This run uses the IHP SG13G2 PDK with a modified .lib file. The gates' delay, capacitance and power values were changed, so the results differ from those of the original IHP SG13G2. The other PDK files (.lef, .gds, wire RC) are unchanged.

--- config.mk ---
export PLATFORM = ihp-sg13g2
export DESIGN_NAME = dma_channel_sequencer_flat
export DESIGN_NICKNAME = d
export VERILOG_FILES = /design/src/rtl/dma_channel_sequencer_pkg.sv /design/src/rtl/dma_channel_sequencer_if.sv /design/src/rtl/dma_channel_sequencer_priority.sv /design/src/rtl/dma_channel_sequencer.sv /design/src/flat_wrapper.sv
export SDC_FILE = /design/constraint.sdc
export NUM_CORES = 1
export LEC_CHECK = 0
export BUFFER_PORTS_ARGS = -buffer_cell sg13g2_buf_4
export CORE_AREA = 18 18 81 84
export DETAILED_ROUTE_END_ITERATION = 7
export DIE_AREA = 0 0 99 102
export HOLD_SLACK_MARGIN = 0.12
export LIB_FILES = /design/modified/sg13g2_stdcell_typ_1p20V_25C.lib
export PLACE_DENSITY_LB_ADDON = 0.05
export SLEW_MARGIN = 25
export SYNTH_ARGS = -nofsm -noshare
export SYNTH_HDL_FRONTEND = slang
export SYNTH_SLANG_ARGS = --single-unit
--- constraint.sdc ---
create_clock -name clk -period 4.1 [get_ports clk]
set_input_delay 0.615 -clock clk [delete_from_list [all_inputs] [get_ports clk]]
set_output_delay 0.615 -clock clk [all_outputs]
set_load 0.01 [all_outputs]
--- src/rtl/dma_channel_sequencer_pkg.sv ---
// Shared types and constants for the DMA channel sequencer: FSM states,
// command-register bit positions and transfer-mode encodings.
package dma_pkg;

  typedef enum logic [2:0] {IDLE, S0, S1, S2, S3, S4} state_t;

  localparam int CMD_DISABLE   = 2;
  localparam int CMD_ROTATE    = 4;
  localparam int CMD_DREQ_LOW  = 6;
  localparam int CMD_DACK_HIGH = 7;

  localparam logic [1:0] MODE_DEMAND = 2'b00;
  localparam logic [1:0] MODE_SINGLE = 2'b01;
  localparam logic [1:0] MODE_BLOCK  = 2'b10;

  function automatic logic [3:0] ch_onehot(input logic [1:0] ch);
    return 4'b0001 << ch;
  endfunction

endpackage

--- src/rtl/dma_channel_sequencer_if.sv ---
// Bus-side handshake bundle of the sequencer: DREQ/HOLD handshake in,
// strobes, acknowledges and register-update pulses out.
interface dma_channel_sequencer_if;
  logic [3:0] dreq;
  logic       hlda;
  logic       tc;
  logic       eop_n;
  logic       hrq;
  logic [3:0] dack;
  logic       aen;
  logic       adstb;
  logic       rd_strobe;
  logic       wr_strobe;
  logic       xfer_strobe;
  logic [1:0] active_ch;
  logic [3:0] tc_mask_set;
  logic [3:0] req_clr;

  modport master (
    input  dreq, hlda, tc, eop_n,
    output hrq, dack, aen, adstb, rd_strobe, wr_strobe, xfer_strobe,
           active_ch, tc_mask_set, req_clr
  );

  modport slave (
    output dreq, hlda, tc, eop_n,
    input  hrq, dack, aen, adstb, rd_strobe, wr_strobe, xfer_strobe,
           active_ch, tc_mask_set, req_clr
  );
endinterface

--- src/rtl/dma_channel_sequencer_priority.sv ---
// Combinational channel arbiter: fixed order from ch0, or rotating order
// starting at prio_ptr.
module dma_priority_encoder (
  input  logic [3:0] eff,
  input  logic [1:0] prio_ptr,
  input  logic       rotate,
  output logic [1:0] winner,
  output logic       any_req
);

  logic [1:0] base;
  logic [1:0] idx;

  // Walk from lowest to highest priority so the highest requester is written last.
  always_comb begin
    winner  = '0;
    idx     = '0;
    any_req = |eff;
    base    = rotate ? prio_ptr : 2'd0;
    for (int k = 3; k >= 0; k--) begin
      idx = base + 2'(k);
      if (eff[idx]) winner = idx;
    end
  end

endmodule

--- src/rtl/dma_channel_sequencer.sv ---
// Timing and arbitration controller for the 4-channel DMA: request
// qualification, HRQ/HLDA handshake and the S0..S4 transfer sequence.
import dma_pkg::*;

module dma_channel_sequencer #(
  parameter int NUM_CH      = 4,
  parameter int WAIT_STATES = 0
) (
  input  logic                     clk,
  input  logic                     rst_n,
  input  logic [7:0]               command_reg,
  input  logic [7:0]               mode_reg,
  input  logic [3:0]               mask_reg,
  input  logic [3:0]               request_reg,
  dma_channel_sequencer_if.master  bus
);

  localparam logic [1:0] WAIT_LAST = 2'(WAIT_STATES);

  state_t     state, next_state;
  logic [1:0] active_ch_q, next_ch;
  logic [1:0] prio_ptr, next_ptr;
  logic [1:0] wait_cnt, next_wait;
  logic [3:0] eff;
  logic [3:0] grant;
  logic [1:0] winner;
  logic       any_req;
  logic       disabled;
  logic       terminate;
  logic       continue_burst;
  logic [1:0] mode;
  logic       unused_bits;

  assign unused_bits = ^{command_reg[5], command_reg[3], command_reg[1:0], mode_reg[5:0]};
  assign disabled    = command_reg[CMD_DISABLE];
  assign mode        = mode_reg[7:6];
  assign terminate   = bus.tc | ~bus.eop_n;

  always_comb begin
    eff = '0;
    for (int i = 0; i < NUM_CH; i++)
      eff[i] = ((bus.dreq[i] ^ command_reg[CMD_DREQ_LOW]) & ~mask_reg[i]) | request_reg[i];
  end

  // Reserved mode 11 falls out as single because it is neither block nor demand.
  assign continue_burst = !disabled && !terminate &&
                          ((mode == MODE_BLOCK) || (mode == MODE_DEMAND && eff[active_ch_q]));

  dma_priority_encoder u_prio (
    .eff      (eff),
    .prio_ptr (prio_ptr),
    .rotate   (command_reg[CMD_ROTATE]),
    .winner   (winner),
    .any_req  (any_req)
  );

  always_ff @(posedge clk or negedge rst_n) begin
    if (!rst_n) begin
      state       <= IDLE;
      active_ch_q <= '0;
      prio_ptr    <= '0;
      wait_cnt    <= '0;
    end else begin
      state       <= next_state;
      active_ch_q <= next_ch;
      prio_ptr    <= next_ptr;
      wait_cnt    <= next_wait;
    end
  end

  // Losing HLDA anywhere past S0 abandons the word without touching prio_ptr.
  always_comb begin
    next_state = state;
    next_ch    = active_ch_q;
    next_ptr   = prio_ptr;
    next_wait  = wait_cnt;
    case (state)
      IDLE: if (!disabled && any_req) next_state = S0;
      S0: begin
        if (bus.hlda) begin
          if (any_req) begin
            next_state = S1;
            next_ch    = winner;
          end else begin
            next_state = IDLE;
          end
        end
      end
      S1: next_state = bus.hlda ? S2 : IDLE;
      S2: begin
        next_state = bus.hlda ? S3 : IDLE;
        next_wait  = '0;
      end
      S3: begin
        if (!bus.hlda)                  next_state = IDLE;
        else if (wait_cnt == WAIT_LAST) next_state = S4;
        else                            next_wait  = wait_cnt + 2'd1;
      end
      S4: begin
        if (!bus.hlda) begin
          next_state = IDLE;
        end else if (continue_burst) begin
          next_state = S2;
        end else begin
          next_state = IDLE;
          next_ptr   = active_ch_q + 2'd1;
        end
      end
      default: next_state = IDLE;
    endcase
  end

  always_comb begin
    grant           = '0;
    bus.hrq         = (state != IDLE);
    bus.aen         = (state == S1) || (state == S2) || (state == S3) || (state == S4);
    bus.adstb       = (state == S1);
    bus.rd_strobe   = (state == S2);
    bus.wr_strobe   = (state == S3);
    bus.xfer_strobe = (state == S4) && bus.hlda;
    bus.active_ch   = active_ch_q;
    bus.tc_mask_set = '0;
    bus.req_clr     = '0;
    if (state == S2 || state == S3 || state == S4) grant = ch_onehot(active_ch_q);
    if (state == S4 && bus.hlda && terminate) begin
      bus.tc_mask_set = ch_onehot(active_ch_q);
      bus.req_clr     = ch_onehot(active_ch_q);
    end
    bus.dack = command_reg[CMD_DACK_HIGH] ? grant : ~grant;
  end

endmodule

--- src/flat_wrapper.sv ---
// flat-port wrapper written by rule: the top's interface ports become plain ports
module dma_channel_sequencer_flat 
#(
  parameter int NUM_CH      = 4,
  parameter int WAIT_STATES = 0
)
  (clk, rst_n, command_reg, mode_reg, mask_reg, request_reg, bus_dreq, bus_hlda, bus_tc, bus_eop_n, bus_hrq, bus_dack, bus_aen, bus_adstb, bus_rd_strobe, bus_wr_strobe, bus_xfer_strobe, bus_active_ch, bus_tc_mask_set, bus_req_clr);
  dma_channel_sequencer_if bus_i ();
  input  logic clk;
  input  logic rst_n;
  input  logic [7:0] command_reg;
  input  logic [7:0] mode_reg;
  input  logic [3:0] mask_reg;
  input  logic [3:0] request_reg;
  input wire logic [$bits(bus_i.dreq)-1:0] bus_dreq;
  input wire logic [$bits(bus_i.hlda)-1:0] bus_hlda;
  input wire logic [$bits(bus_i.tc)-1:0] bus_tc;
  input wire logic [$bits(bus_i.eop_n)-1:0] bus_eop_n;
  output wire logic [$bits(bus_i.hrq)-1:0] bus_hrq;
  output wire logic [$bits(bus_i.dack)-1:0] bus_dack;
  output wire logic [$bits(bus_i.aen)-1:0] bus_aen;
  output wire logic [$bits(bus_i.adstb)-1:0] bus_adstb;
  output wire logic [$bits(bus_i.rd_strobe)-1:0] bus_rd_strobe;
  output wire logic [$bits(bus_i.wr_strobe)-1:0] bus_wr_strobe;
  output wire logic [$bits(bus_i.xfer_strobe)-1:0] bus_xfer_strobe;
  output wire logic [$bits(bus_i.active_ch)-1:0] bus_active_ch;
  output wire logic [$bits(bus_i.tc_mask_set)-1:0] bus_tc_mask_set;
  output wire logic [$bits(bus_i.req_clr)-1:0] bus_req_clr;
  assign bus_i.dreq = bus_dreq;
  assign bus_i.hlda = bus_hlda;
  assign bus_i.tc = bus_tc;
  assign bus_i.eop_n = bus_eop_n;
  assign bus_hrq = bus_i.hrq;
  assign bus_dack = bus_i.dack;
  assign bus_aen = bus_i.aen;
  assign bus_adstb = bus_i.adstb;
  assign bus_rd_strobe = bus_i.rd_strobe;
  assign bus_wr_strobe = bus_i.wr_strobe;
  assign bus_xfer_strobe = bus_i.xfer_strobe;
  assign bus_active_ch = bus_i.active_ch;
  assign bus_tc_mask_set = bus_i.tc_mask_set;
  assign bus_req_clr = bus_i.req_clr;
  dma_channel_sequencer #(.NUM_CH(NUM_CH), .WAIT_STATES(WAIT_STATES)) u_core (.clk(clk), .rst_n(rst_n), .command_reg(command_reg), .mode_reg(mode_reg), .mask_reg(mask_reg), .request_reg(request_reg), .bus(bus_i));
endmodule
--- ihp-sg13g2_excerpts/config.mk ---
# Excerpt of ihp-sg13g2/config.mk
# The design's config.mk overrides what is set with ?=.
export DONT_USE_CELLS += \
sg13g2_lgcp_1 \
sg13g2_sighold \
sg13g2_slgcp_1 \
sg13g2_dfrbp_2
export IO_PLACER_V ?= Metal2
export IO_PLACER_H ?= Metal3
export CORE_MARGIN ?= 17.5
export PLACE_DENSITY ?= 0.65
export MIN_ROUTING_LAYER    ?= Metal2
export MAX_ROUTING_LAYER    ?= Metal5
--- ihp-sg13g2_excerpts/tech.lef ---
# Excerpt of ihp-sg13g2/lef/sg13g2_tech.lef
LAYER Metal1
  TYPE ROUTING ;
  DIRECTION HORIZONTAL ;
  PITCH 0.42 ;
  WIDTH 0.16 ;
END Metal1
LAYER Metal2
  TYPE ROUTING ;
  DIRECTION VERTICAL ;
  PITCH 0.48 ;
  WIDTH 0.20 ;
END Metal2
LAYER Metal3
  TYPE ROUTING ;
  DIRECTION HORIZONTAL ;
  PITCH 0.42 ;
  WIDTH 0.20 ;
END Metal3
LAYER Metal4
  TYPE ROUTING ;
  DIRECTION VERTICAL ;
  PITCH 0.48 ;
  WIDTH 0.20 ;
END Metal4
LAYER Metal5
  TYPE ROUTING ;
  DIRECTION HORIZONTAL ;
  PITCH 0.42 ;
  WIDTH 0.20 ;
END Metal5
# Excerpt of ihp-sg13g2/lef/sg13g2_stdcell.lef
SITE CoreSite
  CLASS CORE ;
  SIZE 0.48 BY 3.78 ;
END CoreSite
--- ihp-sg13g2_excerpts/setRC.tcl ---
# Excerpt of ihp-sg13g2/setRC.tcl
# Resistance in kohm and capacitance in pF, per um of wire. Final timing uses extracted values instead.
set_layer_rc -layer Metal2 -resistance 2.53519E-03 -capacitance 1.69121E-04
set_layer_rc -layer Metal3 -resistance 1.54329E-03 -capacitance 1.82832E-04
set_layer_rc -layer Metal4 -resistance 6.31424E-04 -capacitance 1.66454E-04
set_layer_rc -layer Metal5 -resistance 6.84051E-04 -capacitance 8.57431E-05
set_wire_rc -signal -resistance 2.07259E-03 -capacitance 1.73072E-04
set_wire_rc -clock -resistance 2.48603E-03 -capacitance 1.44812E-04
--- ihp-sg13g2_excerpts/modified/cells.lib ---
/* Modified .lib (not the original IHP SG13G2 values) */
/* An excerpt, not the whole library; the values are the modified ones that the flow read. It holds,
   for a selection of cell families, the type with the most instances after synthesis of run 1. Some
   cells of the worst setup path after layout of run 1 are included. Some of that path's arcs have
   their delay table, with only the index points near the path's slews and loads. The other tables
   are samples, cut to their first index points. Other cells, attributes and tables are omitted. */
/* /design/modified/sg13g2_stdcell_typ_1p20V_25C.lib (modified) */
library (sg13g2_stdcell_typ_1p20V_25C) {
  delay_model : table_lookup;
  capacitive_load_unit (1,pf);
  leakage_power_unit : "1pW";
  time_unit : "1ns";
  voltage_unit : "1V";
  nom_voltage : 1.2;
  power_lut_template (POWER_7x7ds1) {
    variable_1 : input_transition_time;
    variable_2 : total_output_net_capacitance;
  }
  lu_table_template (TIMING_DELAY_7x7ds1) {
    variable_1 : input_net_transition;
    variable_2 : total_output_net_capacitance;
  }
  power_lut_template (passive_POWER_7x1ds1) {
    variable_1 : input_transition_time;
  }
  cell (sg13g2_a21oi_1) {
    area : 9.072;
    cell_leakage_power : 54.949;
    pin (Y) {
      direction : "output";
      function : "!((A1*A2)+B1)";
      timing () {
        related_pin : "A1";
        timing_sense : negative_unate;
        timing_type : combinational;
        cell_rise (TIMING_DELAY_7x7ds1) {
          index_1 ("0.0186, 0.0966, 0.174");
          index_2 ("0.001, 0.0234");
          values ( \
            "0.0548849, 0.209083", \
            "0.0849979, 0.24706", \
            "0.101482, 0.278989" \
          );
        }
      }
      internal_power () {
        related_pin : "B1";
        rise_power (POWER_7x7ds1) {
          index_1 ("0.0186, 0.0966, 0.174");
          index_2 ("0.001, 0.0234");
          values ( \
            "0.00291031, 0.00349098", \
            "0.00283317, 0.00316801", \
            "0.00303302, 0.00306867" \
          );
        }
      }
    }
    pin (A1) {
      direction : "input";
      capacitance : 0.0029235;
    }
    pin (A2) {
      direction : "input";
      capacitance : 0.00295801;
    }
    pin (B1) {
      direction : "input";
      capacitance : 0.00279194;
    }
  }
  cell (sg13g2_and4_1) {
    area : 14.5152;
    cell_leakage_power : 77.4736;
    pin (X) {
      direction : "output";
      function : "(A*B*C*D)";
      timing () {
        related_pin : "A";
        timing_sense : positive_unate;
        timing_type : combinational;
        cell_rise (TIMING_DELAY_7x7ds1) {
          index_1 ("0.0186, 0.0966");
          index_2 ("0.001, 0.0234, 0.039");
          values ( \
            "0.186604, 0.322506, 0.397238", \
            "0.23593, 0.372957, 0.447556" \
          );
        }
      }
    }
    pin (A) {
      direction : "input";
      capacitance : 0.00286742;
    }
    pin (B) {
      direction : "input";
      capacitance : 0.00301991;
    }
    pin (C) {
      direction : "input";
      capacitance : 0.00301434;
    }
    pin (D) {
      direction : "input";
      capacitance : 0.00302397;
    }
  }
  cell (sg13g2_buf_1) {
    area : 7.2576;
    cell_leakage_power : 94.8726;
    pin (X) {
      direction : "output";
      function : "A";
    }
    pin (A) {
      direction : "input";
      capacitance : 0.00199178;
    }
  }
  cell (sg13g2_buf_4) {
    area : 14.5152;
    pin (X) {
      direction : "output";
      function : "A";
      timing () {
        related_pin : "A";
        timing_sense : positive_unate;
        timing_type : combinational;
        cell_rise (TIMING_DELAY_7x7ds1) {
          index_1 ("0.0966, 0.174, 0.3294");
          index_2 ("0.001, 0.0936, 0.156");
          values ( \
            "0.212742, 0.357879, 0.440648", \
            "0.26851, 0.418321, 0.500771", \
            "0.35157, 0.511523, 0.591886" \
          );
        }
      }
    }
    pin (A) {
      direction : "input";
      capacitance : 0.00325789;
    }
  }
  cell (sg13g2_dfrbpq_1) {
    area : 48.9888;
    cell_leakage_power : 321.625;
    pin (Q) {
      direction : "output";
      function : "IQ";
      timing () {
        related_pin : "CLK";
        timing_sense : non_unate;
        timing_type : rising_edge;
        cell_fall (TIMING_DELAY_7x7ds1) {
          index_1 ("0.0966, 0.174, 0.3294");
          index_2 ("0.0234, 0.039");
          values ( \
            "0.397433, 0.453381", \
            "0.438092, 0.493979", \
            "0.496939, 0.552897" \
          );
        }
      }
    }
    pin (CLK) {
      direction : "input";
      capacitance : 0.00357289;
      internal_power () {
        rise_power (passive_POWER_7x1ds1) {
          index_1 ("0.0186, 0.0966");
          values ( \
            "0.0159074, 0.0153511" \
          );
        }
      }
    }
    pin (D) {
      direction : "input";
      capacitance : 0.00183131;
    }
    pin (RESET_B) {
      direction : "input";
      capacitance : 0.00656179;
    }
    ff (IQ,IQN) {
      clear : "RESET_B'";
      clocked_on : "CLK";
      next_state : "D";
    }
  }
  cell (sg13g2_inv_1) {
    area : 5.4432;
    cell_leakage_power : 44.1022;
    pin (Y) {
      direction : "output";
      function : "!(A)";
      timing () {
        related_pin : "A";
        timing_sense : negative_unate;
        timing_type : combinational;
        cell_rise (TIMING_DELAY_7x7ds1) {
          index_1 ("0.0186, 0.0966, 0.174");
          index_2 ("0.001, 0.0234, 0.039");
          values ( \
            "0.0351656, 0.145174, 0.219114", \
            "0.0681151, 0.217818, 0.294705", \
            "0.0845754, 0.275361, 0.361215" \
          );
        }
      }
    }
    pin (A) {
      direction : "input";
      capacitance : 0.00318287;
    }
  }
  cell (sg13g2_mux2_1) {
    area : 18.144;
    cell_leakage_power : 160.12;
    pin (X) {
      direction : "output";
      function : "(!S*A0)+(S*A1)";
      timing () {
        related_pin : "A0";
        timing_sense : positive_unate;
        timing_type : combinational;
        cell_rise (TIMING_DELAY_7x7ds1) {
          index_1 ("0.0186, 0.0966");
          index_2 ("0.001, 0.0234, 0.039");
          values ( \
            "0.0847611, 0.160528, 0.208152", \
            "0.122863, 0.198986, 0.246714" \
          );
        }
      }
    }
    pin (A0) {
      direction : "input";
      capacitance : 0.00286397;
    }
    pin (A1) {
      direction : "input";
      capacitance : 0.00297115;
    }
    pin (S) {
      direction : "input";
      capacitance : 0.00520182;
    }
  }
  cell (sg13g2_nand2_1) {
    area : 7.2576;
    cell_leakage_power : 56.0595;
    pin (Y) {
      direction : "output";
      function : "!(A*B)";
      timing () {
        related_pin : "A";
        timing_sense : negative_unate;
        timing_type : combinational;
        cell_fall (TIMING_DELAY_7x7ds1) {
          index_1 ("0.0966, 0.174, 0.3294, 0.6408");
          index_2 ("0.001, 0.0234");
          values ( \
            "0.0550484, 0.172223", \
            "0.0684036, 0.209246", \
            "0.0866674, 0.267441", \
            "0.112568, 0.353314" \
          );
        }
      }
      internal_power () {
        related_pin : "B";
        rise_power (POWER_7x7ds1) {
          index_1 ("0.0186, 0.0966, 0.174");
          index_2 ("0.001, 0.0234");
          values ( \
            "0.0025895, 0.00278536", \
            "0.00238699, 0.00260465", \
            "0.00254143, 0.00252279" \
          );
        }
      }
    }
    pin (A) {
      direction : "input";
      capacitance : 0.00265506;
    }
    pin (B) {
      direction : "input";
      capacitance : 0.00273987;
    }
  }
  cell (sg13g2_nor2_1) {
    area : 7.2576;
    cell_leakage_power : 41.4618;
    pin (Y) {
      direction : "output";
      function : "!(A+B)";
    }
    pin (A) {
      direction : "input";
      capacitance : 0.00386166;
    }
    pin (B) {
      direction : "input";
      capacitance : 0.00370721;
    }
  }
  cell (sg13g2_nor3_2) {
    area : 16.3296;
    pin (Y) {
      direction : "output";
      function : "!(A+B+C)";
      timing () {
        related_pin : "C";
        timing_sense : negative_unate;
        timing_type : combinational;
        cell_rise (TIMING_DELAY_7x7ds1) {
          index_1 ("0.0186, 0.0966, 0.174");
          index_2 ("0.001, 0.0468");
          values ( \
            "0.0902809, 0.494376", \
            "0.135578, 0.551536", \
            "0.163393, 0.611224" \
          );
        }
      }
    }
    pin (A) {
      direction : "input";
      capacitance : 0.00731481;
    }
    pin (B) {
      direction : "input";
      capacitance : 0.00730479;
    }
    pin (C) {
      direction : "input";
      capacitance : 0.00707625;
    }
  }
  cell (sg13g2_o21ai_1) {
    area : 9.072;
    cell_leakage_power : 63.32;
    pin (Y) {
      direction : "output";
      function : "!((A1+A2)*B1)";
      timing () {
        related_pin : "A1";
        timing_sense : negative_unate;
        timing_type : combinational;
        cell_rise (TIMING_DELAY_7x7ds1) {
          index_1 ("0.0186, 0.0966, 0.174");
          index_2 ("0.001, 0.0234, 0.039");
          values ( \
            "0.0955833, 0.319787, 0.473307", \
            "0.136348, 0.366126, 0.520051", \
            "0.162854, 0.405784, 0.560273" \
          );
        }
      }
    }
    pin (A1) {
      direction : "input";
      capacitance : 0.00370871;
    }
    pin (A2) {
      direction : "input";
      capacitance : 0.00367466;
    }
    pin (B1) {
      direction : "input";
      capacitance : 0.00353059;
    }
  }
  cell (sg13g2_or3_1) {
    area : 12.7008;
    cell_leakage_power : 76.8115;
    pin (X) {
      direction : "output";
      function : "(A+B+C)";
      timing () {
        related_pin : "A";
        timing_sense : positive_unate;
        timing_type : combinational;
        cell_rise (TIMING_DELAY_7x7ds1) {
          index_1 ("0.0186, 0.0966, 0.174");
          index_2 ("0.001, 0.0234");
          values ( \
            "0.103936, 0.212837", \
            "0.169762, 0.279298", \
            "0.214515, 0.325809" \
          );
        }
      }
    }
    pin (A) {
      direction : "input";
      capacitance : 0.00228292;
    }
    pin (B) {
      direction : "input";
      capacitance : 0.00222431;
    }
    pin (C) {
      direction : "input";
      capacitance : 0.00211471;
    }
  }
  cell (sg13g2_xnor2_1) {
    area : 14.5152;
    cell_leakage_power : 120.756;
    pin (Y) {
      direction : "output";
      function : "!(A^B)";
      timing () {
        related_pin : "A";
        timing_sense : non_unate;
        timing_type : combinational;
        cell_rise (TIMING_DELAY_7x7ds1) {
          index_1 ("0.0186, 0.0966");
          index_2 ("0.001, 0.0234");
          values ( \
            "0.0815942, 0.279622", \
            "0.122907, 0.327875" \
          );
        }
      }
    }
    pin (A) {
      direction : "input";
      capacitance : 0.00477852;
    }
    pin (B) {
      direction : "input";
      capacitance : 0.00432506;
    }
  }
}
The following results are with the modified .lib, not the original.
Yosys cells after proc, flatten, opt, wreduce, memory -nomap -nowiden --
Index checks and enable logic that the tools add are counted.
Cells by class: bitwise gates (word level) 20, $lt $le $gt $ge 5, shift-type cells 1, reductions and logical operators 24, $add $sub $neg 5, equality and inequality tests 11, muxes and demuxes 31
Operator list (number):
- 2-to-1 mux 2 bit | 10
- 2-to-1 mux 3 bit | 6
- case mux 3 bit (6 select lines) | 1
- less-than comparator 2 x 3 -> 1 bit, second input constant | 5
- 2-to-1 mux 4 bit | 3
- AND reduction 3 bit | 4
- binary-select mux 1 bit (select 2 bit) | 5
- adder 2 x 1 -> 2 bit, second input constant | 3
- == test 3 x 2 -> 1 bit, second input constant | 2
- == test 3 bit, second input constant | 2
- logical AND 1 bit | 6
- logical OR 1 bit | 6
- != test 2 bit, second input constant | 3
- inverter 1 bit | 6
- 2-to-1 mux 1 bit | 5
- bitwise OR 1 bit | 5
- adder 2 bit, second input constant | 2
- AND 1 bit | 4
- zero test 2 bit | 2
- inverter 4 bit | 1
- case mux 2 bit (2 select lines) | 1
- OR reduction 4 bit | 1
- << shifter 1 x 2 -> 4 bit, first input constant | 1
- XOR 1 bit | 4
- 8 further kinds | 9
Storage, ports and cells: logic and storage cells 101, output and inout bits 20, input port bits 33, register bits after elaboration 9

Logic depth before layout (Yosys ltp) --
Gate-level depths: netlist of run 1.
depth in word-level cells 11, gate-level depth with buffers 7, mapped depth without buffers 6

Hierarchy --
Synthesis of run 1 repeated with hierarchy kept, for this count alone.
Second synthesis, totals: cells, all modules 140, area total of the unflattened synthesis 1819.7 um^2
Modules (own cells, without submodules):
- dma_channel_sequencer | instances 1, area an instance 1505.8 um^2, seq. area each 440.9 um^2, cells an instance 108
- dma_priority_encoder | instances 1, area an instance 313.9 um^2, seq. area each 0.0 um^2, cells an instance 32

Least setup slack after synthesis of run 1 --
No wires, ideal clock.
kind register to output, start reg u_core.state[2], end out bus_tc_mask_set[0], stages on the path, launching flop included 7, buffers on the path 2, required time 3485 ps, setup slack 1563 ps, arrival time 1922 ps, cell sequence dfrbpq_1 -> buf_2 -> inv_1 -> nor3_2 -> nand2_1 -> nor3_1 -> buf_1
On the way: word-level cells in the longest chain between the ends 4
RTL lines:
- from (decl) | line dma_channel_sequencer.sv:20 | state_t state, next_state;
- from (signal assigned) | line dma_channel_sequencer.sv:64 | state <= next_state;
- == test 3 bit
- logical AND 1 bit
- net bus_xfer_strobe | line flat_wrapper.sv:25 | output wire logic [$bits(bus_i.xfer_strobe)-1:0] bus_xfer_strobe;
- logical AND 1 bit | line dma_channel_sequencer.sv:125 | if (state == S4 && bus.hlda && terminate) begin
- 2-to-1 mux 4 bit | line dma_channel_sequencer.sv:125
- to (decl) | line flat_wrapper.sv:27 | output wire logic [$bits(bus_i.tc_mask_set)-1:0] bus_tc_mask_set;
The timed path passes the listed nets, and every way through them passes these cells.

Final worst setup path of run 1 --
start reg u_core.state[1], end out bus_req_clr[0]
On the way: word-level cells in the longest chain between the ends 4
RTL lines:
- == test 3 bit | line dma_channel_sequencer.sv:125
- logical AND 1 bit (2 in a row) | line dma_channel_sequencer.sv:125
- 2-to-1 mux 4 bit | line dma_channel_sequencer.sv:125
- to (decl) | line flat_wrapper.sv:28 | output wire logic [$bits(bus_i.req_clr)-1:0] bus_req_clr;
Every way passes these cells.

Use of the excerpt's cells after synthesis of run 1 --
Cells by type:
- nand2_1 | number 18, total area 130.6 um^2
- a21oi_1 | number 13, total area 117.9 um^2
- nor2_1 | number 13, total area 94.3 um^2
- inv_1 | number 13, total area 70.8 um^2
- dfrbpq_1 | number 9, total area 440.9 um^2
- o21ai_1 | number 9, total area 81.6 um^2
- buf_1 | number 7, total area 50.8 um^2
- xnor2_1 | number 5, total area 72.6 um^2
- mux2_1 | number 3, total area 54.4 um^2
- or3_1 | number 2, total area 25.4 um^2
- nor3_2 | number 1, total area 16.3 um^2
- and4_1 | number 1, total area 14.5 um^2
- other types (16) | number 50, total area 562.2 um^2
- total | number 144, total area 1732.5 um^2

Worst setup path after layout of run 1, arc by arc --
Extracted parasitics: loads include the wires, and delays are computed at the effective capacitance, not at the whole load.
Launch: kind register to output, clock arrival at the launching flip-flop 0.3307 ns
Arcs:
- dfrbpq_1 | arc CLK to Q, transitions rise to fall, wire delay to the input 0.0000 ns, slew at the input 0.1271 ns, fanout 7, load capacitance 0.0312 pF, cell delay 0.4411 ns
- inv_1 | arc A to Y, transitions fall to rise, wire delay to the input 0.0003 ns, slew at the input 0.1627 ns, fanout 4, load capacitance 0.0156 pF, cell delay 0.2024 ns
- nand2_1 | arc A to Y, transitions rise to fall, wire delay to the input 0.0001 ns, slew at the input 0.1681 ns, fanout 4, load capacitance 0.0218 pF, cell delay 0.1965 ns
- nor3_2 | arc C to Y, transitions fall to rise, wire delay to the input 0.0002 ns, slew at the input 0.1713 ns, fanout 4, load capacitance 0.0195 pF, cell delay 0.3432 ns
- nand2_1 | arc A to Y, transitions rise to fall, wire delay to the input 0.0001 ns, slew at the input 0.3375 ns, fanout 4, load capacitance 0.0192 pF, cell delay 0.2352 ns
- nor3_1 | arc C to Y, transitions fall to rise, wire delay to the input 0.0002 ns, slew at the input 0.1938 ns, fanout 2, load capacitance 0.0075 pF, cell delay 0.3210 ns
- buf_4 | arc A to X, transitions rise to rise, wire delay to the input 0.0000 ns, slew at the input 0.3027 ns, fanout 1, load capacitance 0.0141 pF, cell delay 0.3597 ns
End of the path: arrival time 2.4308 ns, required time 3.4850 ns, setup slack 1.0542 ns

The following results are with the modified .lib, not the original.
==> flow_metrics.tcl, run 1 <==
set metrics [dict create \
    setup_viol 0 \
    p_comb_share_pct 49.0 \
    placed_cell_area_sq_um 2293 \
    synth_nets 177 \
    overflow 0 \
    fin_crit_sh_pct 74.29 \
    area_delta_synth_final_pct 34.76 \
    cts_tree "done" \
    grt_pass1_vias 1094 \
    fillers 230 \
    synthCells 144 \
    yosysWarnings 1 \
    drc 0 \
    grt_pass1_wl_um 6962 \
    antenna_found_initial 0 \
    status "complete, no violations" \
    htree_levels 1 \
    die_area_sq_um 10100 \
    crit_fanout 7 \
    finalHoldViolations 0 \
    cts_setup_buffers 0 \
    grt_max_degree 9 \
    power_switching_mw 0.1744 \
    finalClockSkew_ps 12.20 \
    hp-class "register to register" \
    cp-start-kind "register" \
    worstSetupPathType "register to primary output" \
    seq_area_frac_synth_pct 25.45 \
    vias 1088 \
    core_sq_um 4010 \
    clockBufferDepth 2 \
    start_util_pct 43.21 \
    slowest_stage "dfrbpq_1" \
    wl_um 4356 \
    dp_hpwl_um 3663 \
    syn-cell-area_sq_um 1733 \
    drive_above_1_share_pct 26.63 \
    fin_nets 218 \
    drt_iter0_drc 147 \
    num_antenna_cells 0 \
    die_w_um 99 \
    setup.worst_path.end_class "primary output" \
    clock-sinks 9 \
    cts_resized 0 \
    synth_comb_area_leader "simple AND/OR/NAND/NOR gates" \
    power.share.clock_pct 9.6 \
    synth_cell_types 28 \
    cts_buffers 3 \
    required_ps 3480 \
    cp.arrival_ps 2430 \
    critPathMaxStageDelay_ps 440 \
    synthSimpleGateAreaFrac_pct 34.04 \
    fp-row-count 17 \
    io_pins 53 \
    avgSynthCellArea_sq_um 12.03 \
    n_tap_cell 0 \
    vias_per_cell 5.913 \
    p_int_mw 0.4457 \
    portBuffers 42 \
    avgRoutedWirePerCell_um 23.67 \
    ctsHoldBuffers 0 \
    cpMostUsedCell "nand2_1" \
    p_seq_share_pct 41.4 \
    setup_tns_ps 0 \
    fin_crit_ps 3046 \
    cellPowerDensity_nw_per_um2 265.6 \
    drv_fanout 0 \
    hold_path_depth 2 \
    dr.pass1.iters 4 \
    final_cell_area_sq_um 2335 \
    drv.max_cap_violation_count 0 \
    p_sw_share_pct 28.12 \
    clk_pin_slew_worst_paths_ps 130 \
    synth_seq_cells 9 \
    worst_slew_pin_slew_ps 522.8 \
    rsz0062_at_grt "no" \
    cp_cell_sequence "inv_1, nand2_1, nor3_2, nand2_1, nor3_1, buf_4" \
    ir_drop_uv 1195 \
    synth_compound_area_share_pct 19.05 \
    max_slew_margin_pct 79.15 \
    fmax_mhz 328.3 \
    slew_violations 0 \
    clk_latency_ps 330 \
    synth_xor_area_share_pct 7.540 \
    die_height_um 102 \
    track_usage_pct 6.133 \
    gp_congestion 0.4861 \
    root_buffer "buf_2" \
    reg2regPathDepth 6 \
    postRouteAntennaNets 0 \
    power_leakage_nw 96.32 \
    synth.area.mux_share_pct 5.341 \
]
[worst max-delay path: cells and delay by family, from the launching register on]
| family | cells | cell delay (ps) |
|---|---|---|
| buffers and inverters | 2 | 560 |
| DFF | 1 | 440 |
| and+or+nand+nor | 4 | 1100 |
[cells in the mapped netlist]
library cell / n / area [sq um]
a21o_1: 4 / 50.80
a21oi_1: 13 / 117.9
a221oi_1: 1 / 14.52
a22oi_1: 6 / 65.09
and3_1: 1 / 12.70
and4_1: 1 / 14.52
buf_1: 7 / 50.80
buf_2: 3 / 27.22
dfrbpq_1: 9 / 440.9
inv_1: 13 / 70.76
mux2_1: 3 / 54.43
mux4_1: 1 / 38.10
nand2_1: 18 / 130.6
nand2b_1: 3 / 27.22
nand3_1: 8 / 72.58
nand3b_1: 1 / 12.70
nor2_1: 13 / 94.35
nor2b_1: 6 / 54.43
nor3_1: 8 / 72.58
nor3_2: 1 / 16.33
nor4_2: 1 / 21.77
o21ai_1: 9 / 81.65
or2_1: 1 / 9.072
or2_2: 1 / 10.89
or3_1: 2 / 25.40
or4_1: 1 / 14.52
xnor2_1: 5 / 72.58
xor2_1: 4 / 58.06
[cells by family (layout without fill, tap and decap cells)]
kind of cell,count (synthesis),after routing
flip-flops,9,9
multiplexers,4,4
buffers and inverters,23,63
XOR/XNOR,9,9
AND/OR/NAND/NOR,66,66
AO/OA/AOI/OAI,33,33
[stage by stage]
stage          power, mW  setup WS (ps)  hold slack, ps  util (%)  std cells
3_3_place_gp      0.5625           1334           510.0     57.19        180
6_report          0.6202           1054           545.1     58.24        184
4_1_cts           0.6242           1056           548.1     58.24        184
3_5_place_dp      0.5671           1280           497.5     57.19        180
2_1_floorplan     0.4409           1563           465.3         -        144
5_1_grt           0.6570          785.6           556.6     58.24        184
[path summary, 6_finish.rpt]
path,start,endpoint,slack [ps]
worst min register to register,u_core.wait_cnt[0],u_core.wait_cnt[0],550
worst min-delay path,u_core.wait_cnt[0],u_core.wait_cnt[0],550
min in group asynchronous,rst_n,u_core.state[2],580
max in group asynchronous,rst_n,u_core.prio_ptr[0],2790
worst max register to register,u_core.bus.active_ch[0],u_core.prio_ptr[0],1910
worst max-delay path,u_core.state[1],bus_req_clr[0],1050
[power groups by stage]
stage	registers (mW)	clock network, mW	logic, mW
3_5_place_dp	0.262	0	0.305
2_1_floorplan	0.247	0	0.194
6_report	0.256	0.0598	0.304
4_1_cts	0.257	0.0610	0.306
3_3_place_gp	0.261	0	0.301
5_1_grt	0.261	0.0647	0.331
[layout make-up]
| cell class | count | area (sq um) | area share [%] |
|---|---|---|---|
| timing repair buffer | 46 | 638.7 | 27.35 |
| inverter | 13 | 70.76 | 3.030 |
| clock buffer | 4 | 41.73 | 1.787 |
| sequential | 9 | 440.9 | 18.88 |
| multi-input combinational | 112 | 1143 | 48.95 |
[flip-flops by register name (all words and copies together) (netlist names)]
register	flops
u_core.wait_cnt	2
u_core.bus.active_ch	2
u_core.state	3
u_core.prio_ptr	2
[metal layers]
metal / vias up / global-route usage, % / wire, um
Metal5: - / 0 / 5
Metal4: 3 / 0 / 167
Metal3: 42 / 7.469 / 1533
Metal2: 467 / 18.19 / 2649
Metal1: 576 / - / -
[cells in the final DEF, fill, tap and decap left out]
cell | synthesis | final
a21o_1 | 4 | 4
a21oi_1 | 13 | 13
a221oi_1 | 1 | 1
a22oi_1 | 6 | 6
and3_1 | 1 | 1
and4_1 | 1 | 1
buf_1 | 7 | 4
buf_2 | 3 | 3
buf_4 | 0 | 43
dfrbpq_1 | 9 | 9
inv_1 | 13 | 13
mux2_1 | 3 | 3
mux4_1 | 1 | 1
nand2_1 | 18 | 18
nand2b_1 | 3 | 3
nand3_1 | 8 | 8
nand3b_1 | 1 | 1
nor2_1 | 13 | 13
nor2b_1 | 6 | 6
nor3_1 | 8 | 8
nor3_2 | 1 | 1
nor4_2 | 1 | 1
o21ai_1 | 9 | 9
or2_1 | 1 | 1
or2_2 | 1 | 1
or3_1 | 2 | 2
or4_1 | 1 | 1
xnor2_1 | 5 | 5
xor2_1 | 4 | 4
(Power assumes the default switching activity.)
==> run 2, diff against run 1 <==
Settings changed: ABC_AREA from default to 1, CORE_AREA 18 18 81 84 to default, CORE_UTILIZATION from default to 44, DIE_AREA 0 0 99 102 to default.
Clock period 4.1 ns to 2.8 ns, I/O delays scaled along.
The following results are with the modified .lib, not the original.
==> run 2 against run 1 <==
Sequential share of layout area decreased by 0.75 points. Flip-flop and latch count unchanged. Critical path type unchanged. Cell area increased by 4.1%. Combinational power increased by 39%. Critical path depth unchanged. Synthesized cell count increased by 24%. Worst setup slack got worse by 480 ps. Hold slack got worse by 130 ps. Area after synthesis increased by 4.0%. Power increased by 41%. Routed wire length decreased by 5.6%.
==> flow_metrics.tcl, run 2 <==
set metrics [dict create \
    power_leakage_nw 82.69 \
    fin_crit_sh_pct 79.53 \
    fin_crit_ps 2227 \
    max_slew_margin_pct 85.31 \
    drv.max_cap_violation_count 0 \
    htree_levels 1 \
    synth_area_leaders "dfrbpq_1 24%, nand2_1 18%, nand3_1 17%" \
    critPathLaunch "u_core.state[2]" \
    regToRegStartpoint "u_core.bus.active_ch[1]" \
    fp-row-count 16 \
    gp_congestion 0.4556 \
    multiInputGateArea_sq_um 1069 \
    setup_tns_ps 0 \
    vias 1151 \
    syn-cell-area_sq_um 1802 \
    finalPower_mw 0.8721 \
    synth_seq_cells 9 \
    fillers 216 \
    drc 0 \
    seq_area_sq_um 440.9 \
    final_common_cell "nand2_1" \
    root_buffer "buf_2" \
    ctsHoldBuffers 0 \
    finalHoldViolations 0 \
    ir_drop_uv 5777 \
    setup.worst_path.end_class "primary output" \
    required_ps 2380 \
    avgSynthCellArea_sq_um 10.07 \
    rsz0062_at_grt "no" \
    clock-sinks 9 \
    synth-main-ff-cell "dfrbpq_1" \
    antenna_found_initial 0 \
    n_tap_cell 0 \
    grt_pass1_wl_um 6681 \
    stdcell_count 222 \
    start_util_pct 47.02 \
    num_antenna_cells 0 \
    synth_cell_types 16 \
    worst_slew_pin_slew_ps 368.3 \
    cp.arrival_ps 1810 \
    fmax_mhz 449.1 \
    clockBufferDepth 2 \
    placed_cells 218 \
    synth_top_area_share_pct 24.47 \
    core_sq_um 3832 \
    setup_viol 0 \
    worstSetupPathType "register to primary output" \
    grt_pass1_vias 1160 \
    mostFrequentLayoutCells "45 x nand2_1, 43 x buf_4, 39 x inv_1" \
    track_usage_pct 6.060 \
    synth_nets 212 \
    hold_slack_ps 416.4 \
    synth_top_area_cell "dfrbpq_1" \
    cellPowerDensity_nw_per_um2 358.7 \
    die_w_um 98.99 \
    cts_tree "done" \
    utilization_pct 63.45 \
    clk_latency_ps 320 \
    status "complete, no violations" \
    portBuffers 42 \
    clk_pin_slew_worst_paths_ps 120 \
    rr_endpoint "u_core.prio_ptr[0]" \
    wl_um 4112 \
    area_delta_synth_final_pct 34.94 \
    crit_fanout 5 \
    postRouteAntennaNets 0 \
    seq_area_frac_synth_pct 24.47 \
    rrSetupSlack_ps 1160 \
    drt_iter0_drc 36 \
    die_area_sq_um 9799 \
    vias_per_cell 5.185 \
    finalClockSkew_ps 4.645 \
    cts_buffers 3 \
    drv_fanout 0 \
    cp-start-kind "register" \
    cts_resized 0 \
    top_register "u_core.state" \
    synthCells 179 \
    yosysWarnings 1 \
    io_pins 53 \
    grt_max_degree 9 \
    overflow 0 \
    yosysMostFrequentCell "nand2_1" \
    reg2regPathDepth 8 \
    synthTopCellsByCount "45 x nand2_1, 39 x inv_1, 33 x nand3_1" \
    dr.pass1.iters 4 \
    drive_above_1_share_pct 28.38 \
    slew_violations 0 \
    fin_nets 256 \
    cts_setup_buffers 0 \
    hp-class "input pin to asynchronous set/reset pin" \
    largest_register_ffs 3 \
    die_height_um 98.99 \
    avgRoutedWirePerCell_um 18.52 \
    dp_hpwl_um 3612 \
]
run 2: routing by layer:
metal	up-vias	track usage (%)	wire (um)
Metal2	495	14.44	2111
Metal5	-	0	0
Metal4	0	0	18
Metal3	8	10.27	1983
Metal1	648	-	-
run 2: final cells by class:
type                            instances  area share [%]
Sequential cell                         9           18.13
Multi-Input combinational cell        121           43.96
Clock buffer                            4           1.716
Timing Repair Buffer                   43           25.37
Inverter                               45           10.82
run 2: kinds of logic (layout without fill, tap and decap cells):
group / count (synthesis) / count (layout) / synth area share [%]
buffers and inverters: 49 / 92 / 16.21
AND/OR/NAND/NOR: 102 / 102 / 48.54
XOR/XNOR: 4 / 4 / 3.223
AO/OA/AOI/OAI: 15 / 15 / 7.553
flip-flops: 9 / 9 / 24.47
run 2: worst max-delay path, cell delays in order, from the launching register on:
cell and delay, ps:
dfrbpq_1 370, inv_1 170, nand3_1 260, nand3_1 180, nand3_1 120, xnor2_1 140, buf_4 250
run 2: how the worst max path moves through the flow:
| stage | to | slack, ps | cells after the start |
|---|---|---|---|
| final | bus_dack[0] | 570 | 6 |
| after global routing | bus_dack[2] | 340 | 6 |
| after CTS | bus_dack[0] | 570 | 6 |
| after detailed placement | bus_dack[0] | 990 | 6 |
| after global placement | bus_dack[0] | 1030 | 6 |
| after floorplan | bus_tc_mask_set[0] | 1210 | 8 |
run 2: power breakdown:
| part | total [mW] | internal (mW) | switching [mW] |
|---|---|---|---|
| Clock | 0.0858 | 0.0559 | 0.0299 |
| Combinational | 0.424 | 0.233 | 0.191 |
| Sequential | 0.362 | 0.333 | 0.0290 |
run 2: metrics by stage:
stage,area (sq um),setup WS (ps)
4_1_cts,2431,565.6
3_3_place_gp,2390,1031
5_1_grt,2431,344.8
3_5_place_dp,2390,991.5
6_report,2431,573.3
2_1_floorplan,1802,1209
==> run 3, diff against run 2 <==
Settings changed: ABC_AREA 1 to 0.
Clock period 2.8 ns to 1.9 ns, I/O delays scaled along.
The following results are with the modified .lib, not the original.
==> run 3 against run 2 <==
The run now ends with setup timing unresolved. Cell area grew 20%. Register-to-register slack got worse by 1100 ps. Non-clock buffer count grew 39. Sequential share of layout area is 2.7 points lower. Clock skew down 1.7 ps. Via count grew 12%. Power is 100% higher. Hold slack worse by 120 ps. Global-route usage is 1.4 points higher.
==> flow_metrics.tcl, run 3 (synthesis gave the netlist of run 1 again) <==
set metrics [dict create \
    overflow 0 \
    wl_um 5170 \
    largest_register_ffs 3 \
    htree_levels 1 \
    clk_pin_slew_worst_paths_ps 110 \
    n_tap_cell 0 \
    clockBufferDepth 2 \
    fin_crit_ps 2227 \
    worst_slew_pin_slew_ps 373.7 \
    drv_fanout 0 \
    fp-row-count 16 \
    cts_tree "done" \
    die_area_sq_um 9556 \
    setup_tns_ps -2376 \
    p_sw_share_pct 28.01 \
    cp_cell_sequence "inv_4, nand3_1, inv_2, a21oi_2, nor3_2, xnor2_1, buf_4" \
    antenna_found_initial 0 \
    rsz0062_at_grt "yes" \
    max_slew_margin_pct 85.10 \
    cellPowerDensity_nw_per_um2 601.7 \
    hp-class "input pin to asynchronous set/reset pin" \
    required_ps 1620 \
    slowest_stage "dfrbpq_2" \
    seq_area_sq_um 450.0 \
    crit_fanout 4 \
    cp-start-kind "register" \
    root_buffer "buf_2" \
    io_pins 53 \
    finalPower_mw 1.755 \
    ctsHoldBuffers 0 \
    core_sq_um 3774 \
    finalHoldViolations 0 \
    grt_pass1_vias 1311 \
    fillers 159 \
    avgRoutedWirePerCell_um 23.50 \
    clk_latency_ps 320 \
    power_leakage_nw 66.52 \
    drt_iter0_drc 59 \
    clock-sinks 9 \
    setup.worst_path.end_class "primary output" \
    top_register "u_core.state" \
    drc 0 \
    die_height_um 97.76 \
    power.share.clock_pct 7.1 \
    fmax_mhz 449.0 \
    num_antenna_cells 0 \
    finalClockSkew_ps 2.916 \
    grt_max_degree 9 \
    fin_nets 254 \
    postRouteAntennaNets 0 \
    final_common_cell "buf_4" \
    track_usage_pct 7.434 \
    dp_slack_ps -140.1 \
    fin_crit_sh_pct 117.2 \
    p_seq_share_pct 33.2 \
    hold_slack_ps 292.5 \
    dp_hpwl_um 3848 \
    power_switching_mw 0.4917 \
    dr.pass1.iters 4 \
    drive_above_1_share_pct 40.00 \
    portBuffers 42 \
    area_delta_synth_final_pct 68.38 \
    p_int_mw 1.264 \
    slew_violations 0 \
    regToRegStartpoint "u_core.state[1]" \
    die_w_um 97.76 \
    p_comb_share_pct 59.7 \
    gp_congestion 0.5638 \
    worstSetupPathType "register to primary output" \
    multiInputGateArea_sq_um 1219 \
    violations "setup timing" \
    drv.max_cap_violation_count 0 \
    setup_viol 15 \
    ir_drop_uv 4601 \
    cp.arrival_ps 1940 \
    vias_per_cell 5.882 \
    cts_buffers 3 \
    critPathMaxStageDelay_ps 400 \
    setup_slack_ps -327.2 \
    grt_pass1_wl_um 7977 \
    mostFrequentLayoutCells "32 x buf_4, 28 x buf_1, 17 x buf_8" \
    status "finished with violations" \
    vias 1294 \
    start_util_pct 45.91 \
    critPathLaunch "u_core.state[2]" \
]
==> run 3: cell count changes in the layout (fill, tap and decap cells not counted), moves of 6 or more <==
| cell | before | now |
|---|---|---|
| nand2_1 | 45 | 14 |
| a22oi_1 | 0 | 6 |
| nand2_2 | 10 | 4 |
| buf_1 | 1 | 28 |
| inv_1 | 39 | 8 |
| buf_4 | 43 | 32 |
| buf_8 | 0 | 17 |
| nor2_2 | 0 | 7 |
| nand3_1 | 33 | 8 |
| buf_2 | 3 | 9 |
==> run 3: path summary, 6_finish.rpt <==
| path | end | slack (ps) | depth (start not counted) |
|---|---|---|---|
| worst max register to register | u_core.prio_ptr[0] | 30 | 7 |
| worst min-delay path | u_core.state[2] | 290 | 1 |
| worst max-delay path | bus_dack[0] | -330 | 7 |
| worst min register to register | u_core.wait_cnt[0] | 540 | 2 |
| min in group clk | u_core.state[0] | 470 | 4 |
| max in group asynchronous | u_core.prio_ptr[0] | 1040 | 2 |
==> run 3: routing by layer <==
layer	routed length [um]	track usage (%)	part of all wire, %
Metal2	2666	18.54	52
Metal3	2302	11.85	45
Metal4	201	0.2095	3.9
Metal5	0	0	0
==> run 3: timing repair <==
item	in CTS	in global routing
endpoints found under the setup margin	19	23
setup buffers	14	2
hold endpoints to repair	0	0
gates resized for setup	24	25
pin swaps	12	6
==> run 3: power by group through the flow <==
stage	clock (mW)	combinational, mW	sequential (mW)
2_1_floorplan	0	0.463	0.537
3_3_place_gp	0	0.737	0.575
3_5_place_dp	0	0.751	0.578
4_1_cts	0.127	0.898	0.575
5_1_grt	0.136	1.11	0.591
6_report	0.125	1.05	0.583
==> run 3: cell type report <==
type / instances / share of cell area, %
Clock buffer: 4 / 1.430
Inverter: 13 / 3.358
Multi-Input combinational cell: 112 / 41.79
Sequential cell: 9 / 15.42
Timing Repair Buffer: 82 / 38.00
==> run 3: critical path: cells and delay by family, from the launching register on <==
family	cells	cell delay, ps
xor gates and xnor gates	1	220
buffers and inverters	3	490
AOI/OAI and AO/OA	1	120
DFF	1	400
and+or+nand+nor	2	390
==> run 3: per-stage QoR <==
stage               utilization, %  cell area (sq um)  std cells
floorplan                        -               1793        144
global placement             66.44               2508        204
detailed placement           66.44               2508        204
CTS                          73.89               2789        222
global route                 77.31               2918        220
finish                       77.31               2918        220
